$ cat src/rtl/bbox_overlay_tracker.sv
`default_nettype none
// ============================================================================
// Module   : bbox_overlay_tracker
// Purpose  : Multi-object bounding-box overlay for the camera display path.
//            Accepts per-object box results through a valid/ready handshake,
//            stages them in pending slots, and commits them to display
//            registers at frame start. Positions are smoothed exponentially.
//            A box is hidden after a run of missed frames. Coloured outline
//            rectangles are drawn over the grayscale pixel stream with a
//            2-cycle latency.
// Ports    : clk, reset (async, active-high)
//            box_valid/box_ready/box_id/box_empty/box_{min,max}_{x,y}
//                                              - result handshake
//            frame_start                       - frame commit pulse
//            draw_x/draw_y/vde_in/pix_in       - raster input
//            red_out/green_out/blue_out/vde_out - composited output
//            box_active                        - per-box displayed flags
// Revision : 1.0 - initial multi-object release
// ============================================================================
module bbox_overlay_tracker #(
   parameter int NUM_BOX        = 2,
   parameter int ID_W           = (NUM_BOX > 1) ? $clog2(NUM_BOX) : 1,
   parameter int COORD_W        = 10,
   parameter int PIX_W          = 7,
   parameter int THICK          = 1,
   parameter int SMOOTH_SH      = 2,
   parameter int TIMEOUT_FRAMES = 15,
   parameter int H_ACT          = 640,
   parameter int V_ACT          = 480
) (
   input  logic               clk,
   input  logic               reset,
   input  logic               box_valid,
   output logic               box_ready,
   input  logic [ID_W-1:0]    box_id,
   input  logic               box_empty,
   input  logic [COORD_W-1:0] box_min_x,
   input  logic [COORD_W-1:0] box_max_x,
   input  logic [COORD_W-1:0] box_min_y,
   input  logic [COORD_W-1:0] box_max_y,
   input  logic               frame_start,
   input  logic [COORD_W-1:0] draw_x,
   input  logic [COORD_W-1:0] draw_y,
   input  logic               vde_in,
   input  logic [PIX_W-1:0]   pix_in,
   output logic [PIX_W-1:0]   red_out,
   output logic [PIX_W-1:0]   green_out,
   output logic [PIX_W-1:0]   blue_out,
   output logic               vde_out,
   output logic [NUM_BOX-1:0] box_active
);

   localparam int CW1 = COORD_W + 1;
   localparam int CW2 = COORD_W + 2;
   localparam logic [7:0]            C_TIMEOUT = 8'(TIMEOUT_FRAMES);
   localparam logic signed [CW2-1:0] C_XMAX    = CW2'(H_ACT - 1);
   localparam logic signed [CW2-1:0] C_YMAX    = CW2'(V_ACT - 1);
   localparam logic [CW1-1:0]        C_THICK   = CW1'(THICK);

   // Pending (next-frame) and display (current-frame) box state
   logic [NUM_BOX-1:0] r_pend_full;
   logic [NUM_BOX-1:0] r_pend_ok;      // 0 = stored as a miss
   logic [COORD_W-1:0] r_pend_min_x [NUM_BOX];
   logic [COORD_W-1:0] r_pend_max_x [NUM_BOX];
   logic [COORD_W-1:0] r_pend_min_y [NUM_BOX];
   logic [COORD_W-1:0] r_pend_max_y [NUM_BOX];
   logic [COORD_W-1:0] r_disp_min_x [NUM_BOX];
   logic [COORD_W-1:0] r_disp_max_x [NUM_BOX];
   logic [COORD_W-1:0] r_disp_min_y [NUM_BOX];
   logic [COORD_W-1:0] r_disp_max_y [NUM_BOX];
   logic [7:0]         r_miss_cnt   [NUM_BOX];
   logic [NUM_BOX-1:0] r_active;

   // ------------------------------------------------------------------
   // Handshake. Out-of-range ids match no slot, so they always see
   // ready=1 and their transfer lands nowhere.
   // ------------------------------------------------------------------
   logic               w_sel_full;
   logic [NUM_BOX-1:0] w_accept;
   logic               w_coords_ok;
   logic               w_pend_ok_in;

   always_comb begin
      w_sel_full = 1'b0;
      for (int i = 0; i < NUM_BOX; i++) begin
         if (box_id == ID_W'(i)) begin
            w_sel_full = r_pend_full[i];
         end
      end
   end

   assign box_ready = !w_sel_full;

   always_comb begin
      w_accept = '0;
      for (int i = 0; i < NUM_BOX; i++) begin
         w_accept[i] = box_valid && box_ready && (box_id == ID_W'(i));
      end
   end

   // A malformed or off-screen box is stored as if the object were not found
   assign w_coords_ok  = (box_min_x <= box_max_x) && (box_min_y <= box_max_y) &&
                         ({1'b0, box_max_x} < CW1'(H_ACT)) &&
                         ({1'b0, box_max_y} < CW1'(V_ACT));
   assign w_pend_ok_in = !box_empty && w_coords_ok;

   // disp + floor((new - disp) / 2^SMOOTH_SH), clamped to [0, lim].
   // Two guard bits keep the intermediate sum free of overflow.
   function automatic logic [COORD_W-1:0] f_smooth(
      input logic [COORD_W-1:0]    disp,
      input logic [COORD_W-1:0]    nxt,
      input logic signed [CW2-1:0] lim
   );
      logic signed [CW2-1:0] diff;
      logic signed [CW2-1:0] sum;
      diff = $signed({2'b00, nxt}) - $signed({2'b00, disp});
      sum  = $signed({2'b00, disp}) + (diff >>> SMOOTH_SH);
      if (sum[CW2-1])
         f_smooth = '0;
      else if (sum > lim)
         f_smooth = lim[COORD_W-1:0];
      else
         f_smooth = sum[COORD_W-1:0];
   endfunction

   // ------------------------------------------------------------------
   // Pending capture and frame-start commit. The commit reads the
   // pre-existing pending slot; a transfer accepted in the same cycle is
   // held for the following frame.
   // ------------------------------------------------------------------
   always_ff @(posedge clk or posedge reset) begin
      if (reset) begin
         r_pend_full <= '0;
         r_pend_ok   <= '0;
         r_active    <= '0;
         for (int i = 0; i < NUM_BOX; i++) begin
            r_pend_min_x[i] <= '0;
            r_pend_max_x[i] <= '0;
            r_pend_min_y[i] <= '0;
            r_pend_max_y[i] <= '0;
            r_disp_min_x[i] <= '0;
            r_disp_max_x[i] <= '0;
            r_disp_min_y[i] <= '0;
            r_disp_max_y[i] <= '0;
            r_miss_cnt[i]   <= '0;
         end
      end else begin
         for (int i = 0; i < NUM_BOX; i++) begin
            if (w_accept[i]) begin
               r_pend_full[i]  <= 1'b1;
               r_pend_ok[i]    <= w_pend_ok_in;
               r_pend_min_x[i] <= box_min_x;
               r_pend_max_x[i] <= box_max_x;
               r_pend_min_y[i] <= box_min_y;
               r_pend_max_y[i] <= box_max_y;
            end else if (frame_start) begin
               r_pend_full[i]  <= 1'b0;
            end

            if (frame_start) begin
               if (r_pend_full[i] && r_pend_ok[i]) begin
                  if (r_active[i]) begin
                     r_disp_min_x[i] <= f_smooth(r_disp_min_x[i], r_pend_min_x[i], C_XMAX);
                     r_disp_max_x[i] <= f_smooth(r_disp_max_x[i], r_pend_max_x[i], C_XMAX);
                     r_disp_min_y[i] <= f_smooth(r_disp_min_y[i], r_pend_min_y[i], C_YMAX);
                     r_disp_max_y[i] <= f_smooth(r_disp_max_y[i], r_pend_max_y[i], C_YMAX);
                  end else begin
                     r_disp_min_x[i] <= r_pend_min_x[i];
                     r_disp_max_x[i] <= r_pend_max_x[i];
                     r_disp_min_y[i] <= r_pend_min_y[i];
                     r_disp_max_y[i] <= r_pend_max_y[i];
                  end
                  r_miss_cnt[i] <= '0;
                  r_active[i]   <= 1'b1;
               end else begin
                  if (r_miss_cnt[i] != C_TIMEOUT)
                     r_miss_cnt[i] <= r_miss_cnt[i] + 8'd1;
                  // Hide once the saturated count reaches the timeout
                  if (({1'b0, r_miss_cnt[i]} + 9'd1) >= {1'b0, C_TIMEOUT})
                     r_active[i] <= 1'b0;
               end
            end
         end
      end
   end

   assign box_active = r_active;

   // ------------------------------------------------------------------
   // Overlay stage 1: per-box outline hit test in COORD_W+1 bits so the
   // +THICK terms never wrap.
   // ------------------------------------------------------------------
   logic [NUM_BOX-1:0] w_hit;
   logic [CW1-1:0]     w_x;
   logic [CW1-1:0]     w_y;

   assign w_x = {1'b0, draw_x};
   assign w_y = {1'b0, draw_y};

   for (genvar gi = 0; gi < NUM_BOX; gi++) begin : g_box
      logic [CW1-1:0] w_mnx, w_mxx, w_mny, w_mxy;
      assign w_mnx = {1'b0, r_disp_min_x[gi]};
      assign w_mxx = {1'b0, r_disp_max_x[gi]};
      assign w_mny = {1'b0, r_disp_min_y[gi]};
      assign w_mxy = {1'b0, r_disp_max_y[gi]};
      assign w_hit[gi] = r_active[gi] &&
                         (w_x >= w_mnx) && (w_x <= w_mxx) &&
                         (w_y >= w_mny) && (w_y <= w_mxy) &&
                         ((w_y < w_mny + C_THICK) || (w_y + C_THICK > w_mxy) ||
                          (w_x < w_mnx + C_THICK) || (w_x + C_THICK > w_mxx));
   end

   logic [NUM_BOX-1:0] r_s1_hit;
   logic               r_s1_vde;
   logic [PIX_W-1:0]   r_s1_pix;

   always_ff @(posedge clk or posedge reset) begin
      if (reset) begin
         r_s1_hit <= '0;
         r_s1_vde <= 1'b0;
         r_s1_pix <= '0;
      end else begin
         r_s1_hit <= w_hit;
         r_s1_vde <= vde_in;
         r_s1_pix <= pix_in;
      end
   end

   // ------------------------------------------------------------------
   // Overlay stage 2: lowest-index hit wins; scanning downward lets the
   // lowest index overwrite any higher one.
   // ------------------------------------------------------------------
   logic [PIX_W-1:0] w_r, w_g, w_b;

   always_comb begin
      w_r = r_s1_pix;
      w_g = r_s1_pix;
      w_b = r_s1_pix;
      for (int i = NUM_BOX - 1; i >= 0; i--) begin
         if (r_s1_hit[i]) begin
            w_r = ((i % 3) == 0) ? '1 : '0;
            w_g = ((i % 3) == 1) ? '1 : '0;
            w_b = ((i % 3) == 2) ? '1 : '0;
         end
      end
      if (!r_s1_vde) begin
         w_r = '0;
         w_g = '0;
         w_b = '0;
      end
   end

   logic [PIX_W-1:0] r_red, r_green, r_blue;
   logic             r_vde;

   always_ff @(posedge clk or posedge reset) begin
      if (reset) begin
         r_red   <= '0;
         r_green <= '0;
         r_blue  <= '0;
         r_vde   <= 1'b0;
      end else begin
         r_red   <= w_r;
         r_green <= w_g;
         r_blue  <= w_b;
         r_vde   <= r_s1_vde;
      end
   end

   assign red_out   = r_red;
   assign green_out = r_green;
   assign blue_out  = r_blue;
   assign vde_out   = r_vde;

endmodule
`default_nettype wire

$ cat config.mk
export PLATFORM = ihp-sg13g2
export DESIGN_NAME = bbox_overlay_tracker
export DESIGN_NICKNAME = d
export VERILOG_FILES = /design/src/rtl/bbox_overlay_tracker.sv
export SDC_FILE = /design/constraint.sdc
export NUM_CORES = 1
export LEC_CHECK = 0
export BUFFER_PORTS_ARGS = -buffer_cell sg13g2_buf_1
export CORE_UTILIZATION = 58
export CTS_CLUSTER_SIZE = 4
export DETAILED_ROUTE_END_ITERATION = 8
export PLACE_DENSITY_LB_ADDON = 0.15
export SYNTH_ARGS = -nofsm -noshare
export SYNTH_HDL_FRONTEND = slang
export SYNTH_SLANG_ARGS = --single-unit
$ cat constraint.sdc
create_clock -name clk -period 7.05 [get_ports clk]
set_input_delay 2.115 -clock clk [delete_from_list [all_inputs] [get_ports clk]]
set_output_delay 2.115 -clock clk [all_outputs]
set_load 0.03 [all_outputs]
==> flow_metrics.env, run 1 <==
export IMPL_drt_wl_total_mm=82.5
export IMPL_path_clk_slew_ps=20
export IMPL_p_switching_mw=1.88
export IMPL_crit_slowest_cell="buf_1"
export IMPL_wl_metal2_mm=40.0
export IMPL_route_detailed_drc=0
export IMPL_h_tree_depth=3
export IMPL_hold_viol=0
export IMPL_insertion_delay_ps=350
export IMPL_routedWlPerCell_um=27.7
export IMPL_r2r_slack_ps=3510
export IMPL_wl_metal3_mm=37.4
export IMPL_port_buffers=98
export IMPL_syn_area_um2=37500
export IMPL_setup_viol_count_final=0
export IMPL_dr_total_vias=20800
export IMPL_relSlewSlack=0.773
export IMPL_dp_hpwl_mm=65.2
export IMPL_crit_type="input port to output port"
export IMPL_startpoint="box_id"
export IMPL_synth_nets=3077
export IMPL_final_antenna_net_count=0
export IMPL_clock_sinks=214
export IMPL_power_frac_comb=0.343
export IMPL_dr_first_iter_drc_count=1683
export IMPL_fin_skew_ps=11.9
export IMPL_place_congestion=0.529
export IMPL_ys_types=38
export IMPL_holdBufCountCts=0
export IMPL_multi_input_area_um2=22800
export IMPL_ios=99
export IMPL_fp_coreArea_um2=63300
export IMPL_min_delay_start="g_box[0].w_mnx[9]"
export IMPL_die_y_um=289
export IMPL_hp_class="register to register"
export IMPL_synth_seq_cells=214
export IMPL_rsz0062_at_grt="false"
export IMPL_fillCellCount=3411
export IMPL_worst_r2r_endpoint="g_box[1].w_mny[3]"
export IMPL_wl_metal4_mm=4.99
export IMPL_register_area_um2=10500
export IMPL_fmax_ghz=0.218
export IMPL_grt_pass1_vias=19500
export IMPL_tightest_slew_ps=568
export IMPL_root_buffer="buf_8"
export IMPL_powerDensity_nw_per_um2=148
export IMPL_finalCritPeriodShare=0.651
export IMPL_dr_pass1_iters=5
export IMPL_worstReg2RegStart="r_pend_min_y[0]"
export IMPL_setup_ws_ps=2460
export IMPL_tns_ps=0
export IMPL_p_seq_frac=0.358
export IMPL_post_cts_setup_buffers=0
export IMPL_final_nets=3050
export IMPL_slowest_delay_ps=160
export IMPL_layout_drive_gt1_share=0.0336
export IMPL_pwr_share_clk=0.299
export IMPL_cts_tree="built"
export IMPL_cts_repair_resized=0
export IMPL_crit_buf_inv=2
export IMPL_path_delay_family="buffers and inverters"
export IMPL_maxCapViolCount=0
export IMPL_grt_pass1_wl_mm=129
export IMPL_p_leak_nw=1740
export IMPL_grt_max_degree=9
export IMPL_start_util=0.592
export IMPL_areaGrowthSynthToFinish_pct=4.03
export IMPL_synth_seq_area_share=0.280
export IMPL_final_max_slew_viol_count=0
export IMPL_hold_depth=2
export IMPL_row_count=66
export IMPL_arrival_ps=2470
export IMPL_worstSetupStartpointType="input port"
export IMPL_avgViaCountPerCell=6.99
export IMPL_r2r_cells=16
export IMPL_synthFlopType="dfrbpq_1"
export IMPL_syn_area_per_cell_um2=12.5
export IMPL_drv_fanout=0
export IMPL_required_ps=4930
export IMPL_period_needed_ps=4590
export IMPL_antenna_found_initial=0
export IMPL_n_antenna_cell=0
export IMPL_syn_inst=3003
export IMPL_clock_tree_buffer_depth=3
export IMPL_internal_power_mw=3.91
export IMPL_numCtsBuffers=63
export IMPL_detailedPlace_worstSlack_ps=2460
export IMPL_end_kind="output port"
export IMPL_path_cells="buf_1 -> nor2b_1 -> a21oi_1 -> buf_1"
export IMPL_crit_top_cell="buf_1"
export IMPL_swShare=0.324
export IMPL_crit_fanout=4
export IMPL_status="completed"
export IMPL_highest_layer="Metal5"
export IMPL_vdd_ir_drop_max_mv=6.66
export IMPL_taps=0
export IMPL_die_w_um=289
export IMPL_yosysWarnings=1
export IMPL_die_area_um2=83700
export IMPL_grt_util_all_layers=0.125
export IMPL_grt_overflow=0
export IMPL_worstHoldEndpoint="g_box[0].w_mnx[9]"
synth_stat cells, types with 69 or more instances:
library cell / n / area share
nand3_1: 119 / 0.029
mux2_1: 82 / 0.040
nor3_1: 119 / 0.029
dfrbpq_1: 214 / 0.28
o21ai_1: 331 / 0.080
buf_2: 69 / 0.017
xnor2_1: 127 / 0.049
nor2b_1: 81 / 0.020
a22oi_1: 87 / 0.025
nor2_1: 230 / 0.045
a21oi_1: 177 / 0.043
xor2_1: 70 / 0.027
buf_1: 255 / 0.049
inv_1: 157 / 0.023
nand2_1: 279 / 0.054
nand2b_1: 100 / 0.024
state kept, by name (all words and copies together), names as in the netlist, 7 cells and up:
signal and flops:
blue_out 7, r_miss_cnt 16, r_pend_max_x 20, green_out 7
r_pend_max_y 20, red_out 7, r_pend_min_y 20, g_box.w_mnx 20
r_s1_pix 7, g_box.w_mxx 20, g_box.w_mny 20, g_box.w_mxy 20
r_pend_min_x 20
power by group through the flow:
stage / combinational, mW / clock, mW / sequential [mW]
5_1_grt: 2.19 / 1.79 / 2.10
2_1_floorplan: 1.82 / 0 / 1.95
4_1_cts: 1.95 / 1.73 / 2.07
6_report: 1.98 / 1.73 / 2.07
3_5_place_dp: 1.94 / 0 / 2.08
3_3_place_gp: 1.87 / 0 / 2.08
worst reg2reg max path, stage delays in order (launching register included):
cell and delay, ps:
dfrbpq_1 250, nor2b_1 90, a221oi_1 420, a221oi_1 310
or4_1 330, nand2_1 100, a221oi_1 90, o21ai_1 280
and2_1 230, nand4_1 210, mux2_1 170, or4_1 250
xnor2_1 120, a21oi_2 120, buf_1 190, and4_1 190
nor4_1 40
worst max-delay path by stage:
stage | end | depth (start not counted)
after floorplan | blue_out[0] | 1
after global placement | box_ready | 4
after detailed placement | box_ready | 4
after CTS | box_ready | 4
after global routing | box_ready | 4
final | box_ready | 4
metrics by stage:
step / instance area, um^2 / hold WS (ps) / power, mW / util / cells
6_report: 39000 / 284 / 5.78 / 0.616 / 2977
5_1_grt: 39000 / 303 / 6.08 / 0.616 / 2977
4_1_cts: 39000 / 284 / 5.75 / 0.616 / 2977
3_5_place_dp: 36300 / 277 / 4.02 / 0.572 / 2911
3_3_place_gp: 36300 / 275 / 3.95 / 0.572 / 2911
2_1_floorplan: 37500 / 191 / 3.77 / - / 3003
metal layers:
layer / vias up / global-route usage
Metal5: - / 0.000449
Metal4: 18 / 0.00659
Metal1: 10400 / -
Metal3: 864 / 0.204
Metal2: 9556 / 0.301
area by class of cell:
class / instances / area share
multi-input combinational: 2252 / 0.585
sequential: 214 / 0.269
clock inverter: 1 / 0.000186
clock buffer: 65 / 0.0706
inverter: 163 / 0.0230
timing repair buffer: 282 / 0.0525
cells by family (layout without fill, tap and decap cells):
group,count (synthesis),count (layout),share of synthesized area
compound gates,720,720,0.194
xor+xnor,197,197,0.0763
buf+inv,537,511,0.112
flops,214,214,0.280
mux,82,82,0.0397
simple gates,1253,1253,0.299
layout by cell type, fill, tap and decap left out, types with 82 or more instances in the layout:
cell type  netlist  final
buf_1          255    282
a21oi_1        177    177
inv_1          157    157
nor2_1         230    230
a22oi_1         87     87
xnor2_1        127    127
nand3_1        119    119
nor3_1         119    119
o21ai_1        331    331
dfrbpq_1       214    214
mux2_1          82     82
nand2b_1       100    100
nand2_1        279    279
No activity file was read; power rests on OpenSTA's default activity.
==> run 2, diff against run 1 <==
- clock period: 7.05 -> 4.8 ns (I/O delays scaled with it)
==> run 2 against run 1 <==
Effect of this change:
- utilization up 0.086 points
- cell count rose by 0.20%
- clock power grew 47%
- power up 48%
- first-iteration DRC count fell by 8.4%
- critical path depth grew 12
- non-clock buffer count increased by 6
- sequential power rose by 47%
- global-route usage rose by 0.28 points
- clock skew rose by 6.5 ps
- via count increased by 0.99%
- flip-flop and latch count unchanged
- highest routed layer unchanged
==> flow_metrics.env, run 2 (synthesis gave the netlist of run 1 again) <==
export IMPL_status="completed"
export IMPL_dp_hpwl_mm=66.2
export IMPL_insertion_delay_ps=350
export IMPL_dr_total_vias=21000
export IMPL_tightest_slew_ps=681
export IMPL_final_antenna_net_count=0
export IMPL_antenna_found_initial=0
export IMPL_hp_class="register to register"
export IMPL_post_cts_setup_buffers=0
export IMPL_cts_tree="built"
export IMPL_start_util=0.592
export IMPL_routedWlPerCell_um=28.2
export IMPL_utilization=0.617
export IMPL_fmax_ghz=0.288
export IMPL_grt_util_all_layers=0.128
export IMPL_powerDensity_nw_per_um2=218
export IMPL_die_y_um=289
export IMPL_dr_pass1_iters=5
export IMPL_crit_type="register to register"
export IMPL_fp_coreArea_um2=63300
export IMPL_grt_overflow=0
export IMPL_root_buffer="buf_8"
export IMPL_avgViaCountPerCell=7.04
export IMPL_dr_first_iter_drc_count=1542
export IMPL_p_switching_mw=2.79
export IMPL_clock_tree_buffer_depth=3
export IMPL_most_common_layout_cells="331 x o21ai_1, 283 x buf_1, 279 x nand2_1"
export IMPL_taps=0
export IMPL_cts_repair_resized=0
export IMPL_grt_pass1_vias=19800
export IMPL_internal_power_mw=5.74
export IMPL_tns_ps=0
export IMPL_route_detailed_drc=0
export IMPL_swShare=0.327
export IMPL_p_leak_nw=1730
export IMPL_row_count=66
export IMPL_p_seq_frac=0.356
export IMPL_drv_fanout=0
export IMPL_place_congestion=0.531
export IMPL_finalCritPeriodShare=0.724
export IMPL_die_w_um=289
export IMPL_pwr_share_clk=0.299
export IMPL_fillCellCount=3442
export IMPL_hold_viol=0
export IMPL_holdBufCountCts=0
export IMPL_grt_pass1_wl_mm=131
export IMPL_hold_depth=1
export IMPL_final_max_slew_viol_count=0
export IMPL_crit_fanout=8
export IMPL_vdd_ir_drop_max_mv=6.14
export IMPL_final_nets=3056
export IMPL_r2r_cells=16
export IMPL_grt_max_degree=9
export IMPL_ios=99
export IMPL_setup_viol_count_final=0
export IMPL_power_frac_comb=0.345
export IMPL_rsz0062_at_grt="false"
export IMPL_n_antenna_cell=0
export IMPL_whs_ps=287
export IMPL_period_needed_ps=3470
export IMPL_relSlewSlack=0.728
export IMPL_areaGrowthSynthToFinish_pct=4.17
export IMPL_maxCapViolCount=0
export IMPL_layout_drive_gt1_share=0.0355
export IMPL_h_tree_depth=3
export IMPL_numCtsBuffers=63
export IMPL_worstSetupStartpointType="register"
export IMPL_end_kind="register"
export IMPL_die_area_um2=83700
export IMPL_clock_sinks=214
export IMPL_drt_wl_total_mm=84.2
export IMPL_required_ps=5010
export IMPL_arrival_ps=3690
export IMPL_fin_skew_ps=18.4
export IMPL_path_clk_slew_ps=20
export IMPL_port_buffers=98
export IMPL_layout_commonest_cell="o21ai_1"
==> run 2: cell count changes in the layout (fill, tap and decap cells not counted) <==
cell	change
inv_2	+1
buf_1	+1
buf_2	+5
inv_1	-1
==> run 2: critical path, stage by stage, from the launching register on <==
cell,delay [ps]
dfrbpq_1,240
nand2b_2,150
a21oi_1,140
nand3_1,260
a221oi_1,330
xor2_1,230
a22oi_1,200
nand3_1,120
nand4_1,300
a22oi_1,300
nor3_2,130
or3_1,170
a21o_1,110
o21ai_1,240
buf_1,210
o21ai_1,100
a22oi_1,100
==> run 2: final timing paths <==
check,endpoint,startpoint,slack [ps]
setup / recovery,g_box[1].w_mxy[1],g_box[1].w_mxy[2],1330
hold / removal,r_miss_cnt[0],r_miss_cnt[0],290
setup reg to reg,g_box[1].w_mxy[1],g_box[1].w_mxy[2],1330
hold reg to reg,r_miss_cnt[0],r_miss_cnt[0],290
max in group asynchronous,r_pend_max_y[10],reset,2320
min in group asynchronous,g_box[1].w_mnx[0],reset,1410
==> run 2: routing by layer <==
layer	wire length, um	up-vias	GRT usage
Metal2	40200	9674	0.310
Metal4	5700	18	0.00751
Metal3	38200	939	0.206
Metal1	-	10400	-
Metal5	174	-	0
==> run 2: per-stage QoR <==
stage                     instances  instance area (um^2)  power (mW)  setup slack, ps
after CTS                      2983                 39100        8.47             1400
final                          2983                 39100        8.53             1330
after global placement         2917                 36300        5.82             1520
after detailed placement       2917                 36300        5.92             1410
after floorplan                3003                 37500        5.52             1310
after global routing           2983                 39100        8.95             1070
==> run 2: cell type report <==
cell class              count  area (um^2)  share of cell area
repair buffers            288         2100              0.0537
clock inverters             1         7.26            0.000186
multi-input cells        2252        22800               0.584
flip-flops and latches    214        10500               0.268
clock buffers              65         2750              0.0705
inverters                 163          900              0.0230
==> run 2: power by group through the flow <==
stage | combinational, mW | clock, mW | sequential (mW)
after floorplan | 2.67 | 0 | 2.84
after global placement | 2.78 | 0 | 3.04
after detailed placement | 2.87 | 0 | 3.05
after CTS | 2.89 | 2.55 | 3.03
after global routing | 3.24 | 2.64 | 3.07
final | 2.95 | 2.55 | 3.04
==> run 3, diff against run 2 <==
- clock period: 4.8 -> 3.3 ns (I/O delays scaled with it)
==> run 3 against run 2 <==
Effect of this change:
- utilization increased by 0.55 points
- count of clock-buffer cells in the layout stayed put
- setup slack got worse by 1200 ps
- clock power increased by 45%
- power increased by 46%
- final area is 0.90% higher
- critical path type unchanged
==> flow_metrics.env, run 3 (synthesis gave the netlist of run 1 again) <==
export IMPL_place_area_um2=36400
export IMPL_postLayoutCellArea_um2=39400
export IMPL_period_needed_ps=3180
export IMPL_port_buffers=98
export IMPL_end_kind="register"
export IMPL_holdBufCountCts=0
export IMPL_finalCritPeriodShare=0.964
export IMPL_wl_metal2_mm=41.1
export IMPL_fp_coreArea_um2=63300
export IMPL_start_util=0.592
export IMPL_drt_wl_total_mm=84.8
export IMPL_p_seq_frac=0.355
export IMPL_die_y_um=289
export IMPL_setup_viol_count_final=0
export IMPL_place_congestion=0.528
export IMPL_power_frac_comb=0.348
export IMPL_tightest_slew_ps=535
export IMPL_routedWlPerCell_um=28.0
export IMPL_internal_power_mw=8.39
export IMPL_worstReg2RegStart="g_box[0].w_mxy[2]"
export IMPL_grt_max_degree=9
export IMPL_path_delay_family="compound AO/OA/AOI/OAI gates"
export IMPL_hp_class="register to register"
export IMPL_grt_util_all_layers=0.128
export IMPL_h_tree_depth=3
export IMPL_hold_viol=0
export IMPL_p_leak_nw=1710
export IMPL_layout_commonest_cell="o21ai_1"
export IMPL_powerDensity_nw_per_um2=316
export IMPL_wl_metal3_mm=38.4
export IMPL_n_antenna_cell=0
export IMPL_crit_top_cell="buf_1"
export IMPL_most_common_layout_cells="331 x o21ai_1, 316 x buf_1, 279 x nand2_1"
export IMPL_root_buffer="buf_8"
export IMPL_numCtsBuffers=63
export IMPL_areaGrowthSynthToFinish_pct=5.10
export IMPL_worstSetupStartpointType="register"
export IMPL_wl_metal4_mm=5.10
export IMPL_rsz0062_at_grt="true"
export IMPL_insertion_delay_ps=350
export IMPL_dp_hpwl_mm=66.5
export IMPL_slowest_delay_ps=270
export IMPL_fillCellCount=3410
export IMPL_avgViaCountPerCell=7.02
export IMPL_final_antenna_net_count=0
export IMPL_crit_type="register to register"
export IMPL_die_w_um=289
export IMPL_p_switching_mw=4.07
export IMPL_multi_input_area_um2=22800
export IMPL_crit_slowest_cell="a221oi_1"
export IMPL_layout_drive_gt1_share=0.0390
export IMPL_tns_ps=0
export IMPL_dr_total_vias=21300
export IMPL_path_cells="nand2b_1 -> a21oi_1 -> a21oi_1 -> a221oi_1 -> buf_1 -> a221oi_1 -> buf_2 -> buf_1 -> nor2_1 -> nor2_2 -> xnor2_1 -> a21o_1 -> o21ai_1 -> a22oi_1 -> xor2_1 -> and4_1 -> buf_1 -> nor4_1 -> nor4_1"
export IMPL_highest_layer="Metal5"
export IMPL_clock_tree_buffer_depth=3
export IMPL_ios=99
export IMPL_min_delay_start="r_miss_cnt[15]"
export IMPL_status="completed"
export IMPL_pwr_share_clk=0.298
export IMPL_dr_pass1_iters=5
export IMPL_crit_fanout=8
export IMPL_fin_skew_ps=13.6
export IMPL_final_max_slew_viol_count=0
export IMPL_vdd_ir_drop_max_mv=22.6
export IMPL_path_clk_slew_ps=20
export IMPL_final_nets=3100
export IMPL_route_detailed_drc=0
export IMPL_grt_pass1_wl_mm=131
export IMPL_dr_first_iter_drc_count=1872
export IMPL_cts_tree="built"
export IMPL_drv_fanout=0
export IMPL_maxCapViolCount=0
export IMPL_crit_buf_inv=4
export IMPL_fmax_ghz=0.314
export IMPL_grt_overflow=0
export IMPL_taps=0
export IMPL_arrival_ps=3380
export IMPL_register_area_um2=10500
export IMPL_antenna_found_initial=0
export IMPL_row_count=66
export IMPL_clock_sinks=214
export IMPL_relSlewSlack=0.787
export IMPL_required_ps=3500
export IMPL_swShare=0.326
export IMPL_startpoint="g_box[0].w_mxy[2]"
export IMPL_die_area_um2=83700
export IMPL_grt_pass1_vias=19800
-- run 3: cell count changes in the layout (fill, tap and decap cells not counted) --
cell    before  now
nor4_2       4    5
nor4_1      65   64
buf_2        5   16
buf_1      283  316
-- run 3: worst paths after layout --
path | end | slack (ps) | depth (start not counted)
setup reg to reg | g_box[0].w_mxy[2] | 120 | 19
hold reg to reg | r_miss_cnt[15] | 290 | 1
hold / removal | r_miss_cnt[15] | 290 | 1
setup / recovery | g_box[0].w_mxy[2] | 120 | 19
max in group asynchronous | r_pend_max_y[18] | 1530 | 5
min in group asynchronous | r_pend_min_x[15] | 1130 | 3
-- run 3: metrics by stage --
| step | total power, mW | utilization | hold slack, ps | std cells | setup WS (ps) |
|---|---|---|---|---|---|
| after detailed placement | 8.60 | 0.575 | 281 | 2935 | 83.0 |
| after floorplan | 8.02 | - | 191 | 3003 | 264 |
| after CTS | 12.3 | 0.619 | 295 | 3001 | 71.2 |
| after global routing | 13.1 | 0.622 | 310 | 3027 | -97.4 |
| after global placement | 8.46 | 0.575 | 284 | 2935 | 264 |
| final | 12.5 | 0.622 | 295 | 3027 | 118 |
-- run 3: metal layers --
metal | GRT usage | vias to the layer above
Metal5 | 0 | -
Metal4 | 0.00506 | 26
Metal3 | 0.209 | 935
Metal2 | 0.308 | 9845
Metal1 | - | 10500
-- run 3: power groups by stage --
stage / combinational [mW] / sequential (mW) / clock, mW
2_1_floorplan: 3.89 / 4.14 / 0
6_report: 4.33 / 4.42 / 3.71
5_1_grt: 4.75 / 4.47 / 3.84
3_5_place_dp: 4.17 / 4.43 / 0
4_1_cts: 4.19 / 4.41 / 3.71
3_3_place_gp: 4.04 / 4.42 / 0
-- run 3: worst register-to-register path, stage delays in order, from the launching register on --
cell and delay, ps:
dfrbpq_1 230, nand2b_1 160, a21oi_1 200, a21oi_1 120, a221oi_1 270, buf_1 180
a221oi_1 100, buf_2 120, buf_1 80, nor2_1 210, nor2_2 150, xnor2_1 140
a21o_1 100, o21ai_1 60, a22oi_1 160, xor2_1 180, and4_1 190, buf_1 160
nor4_1 90, nor4_1 150
-- run 3: cell type report --
cell class / count / share of cell area
multi-input combinational: 2252 / 0.579
sequential: 214 / 0.266
clock buffer: 65 / 0.0698
timing repair buffer: 332 / 0.0619
inverter: 163 / 0.0228
clock inverter: 1 / 0.000184
-- run 3: repair_timing --
action,4_1_cts,5_1_grt
setup buffers,0,26
gates resized for setup,0,5
endpoints found under the hold margin,0,0
endpoints found under the setup margin,0,23
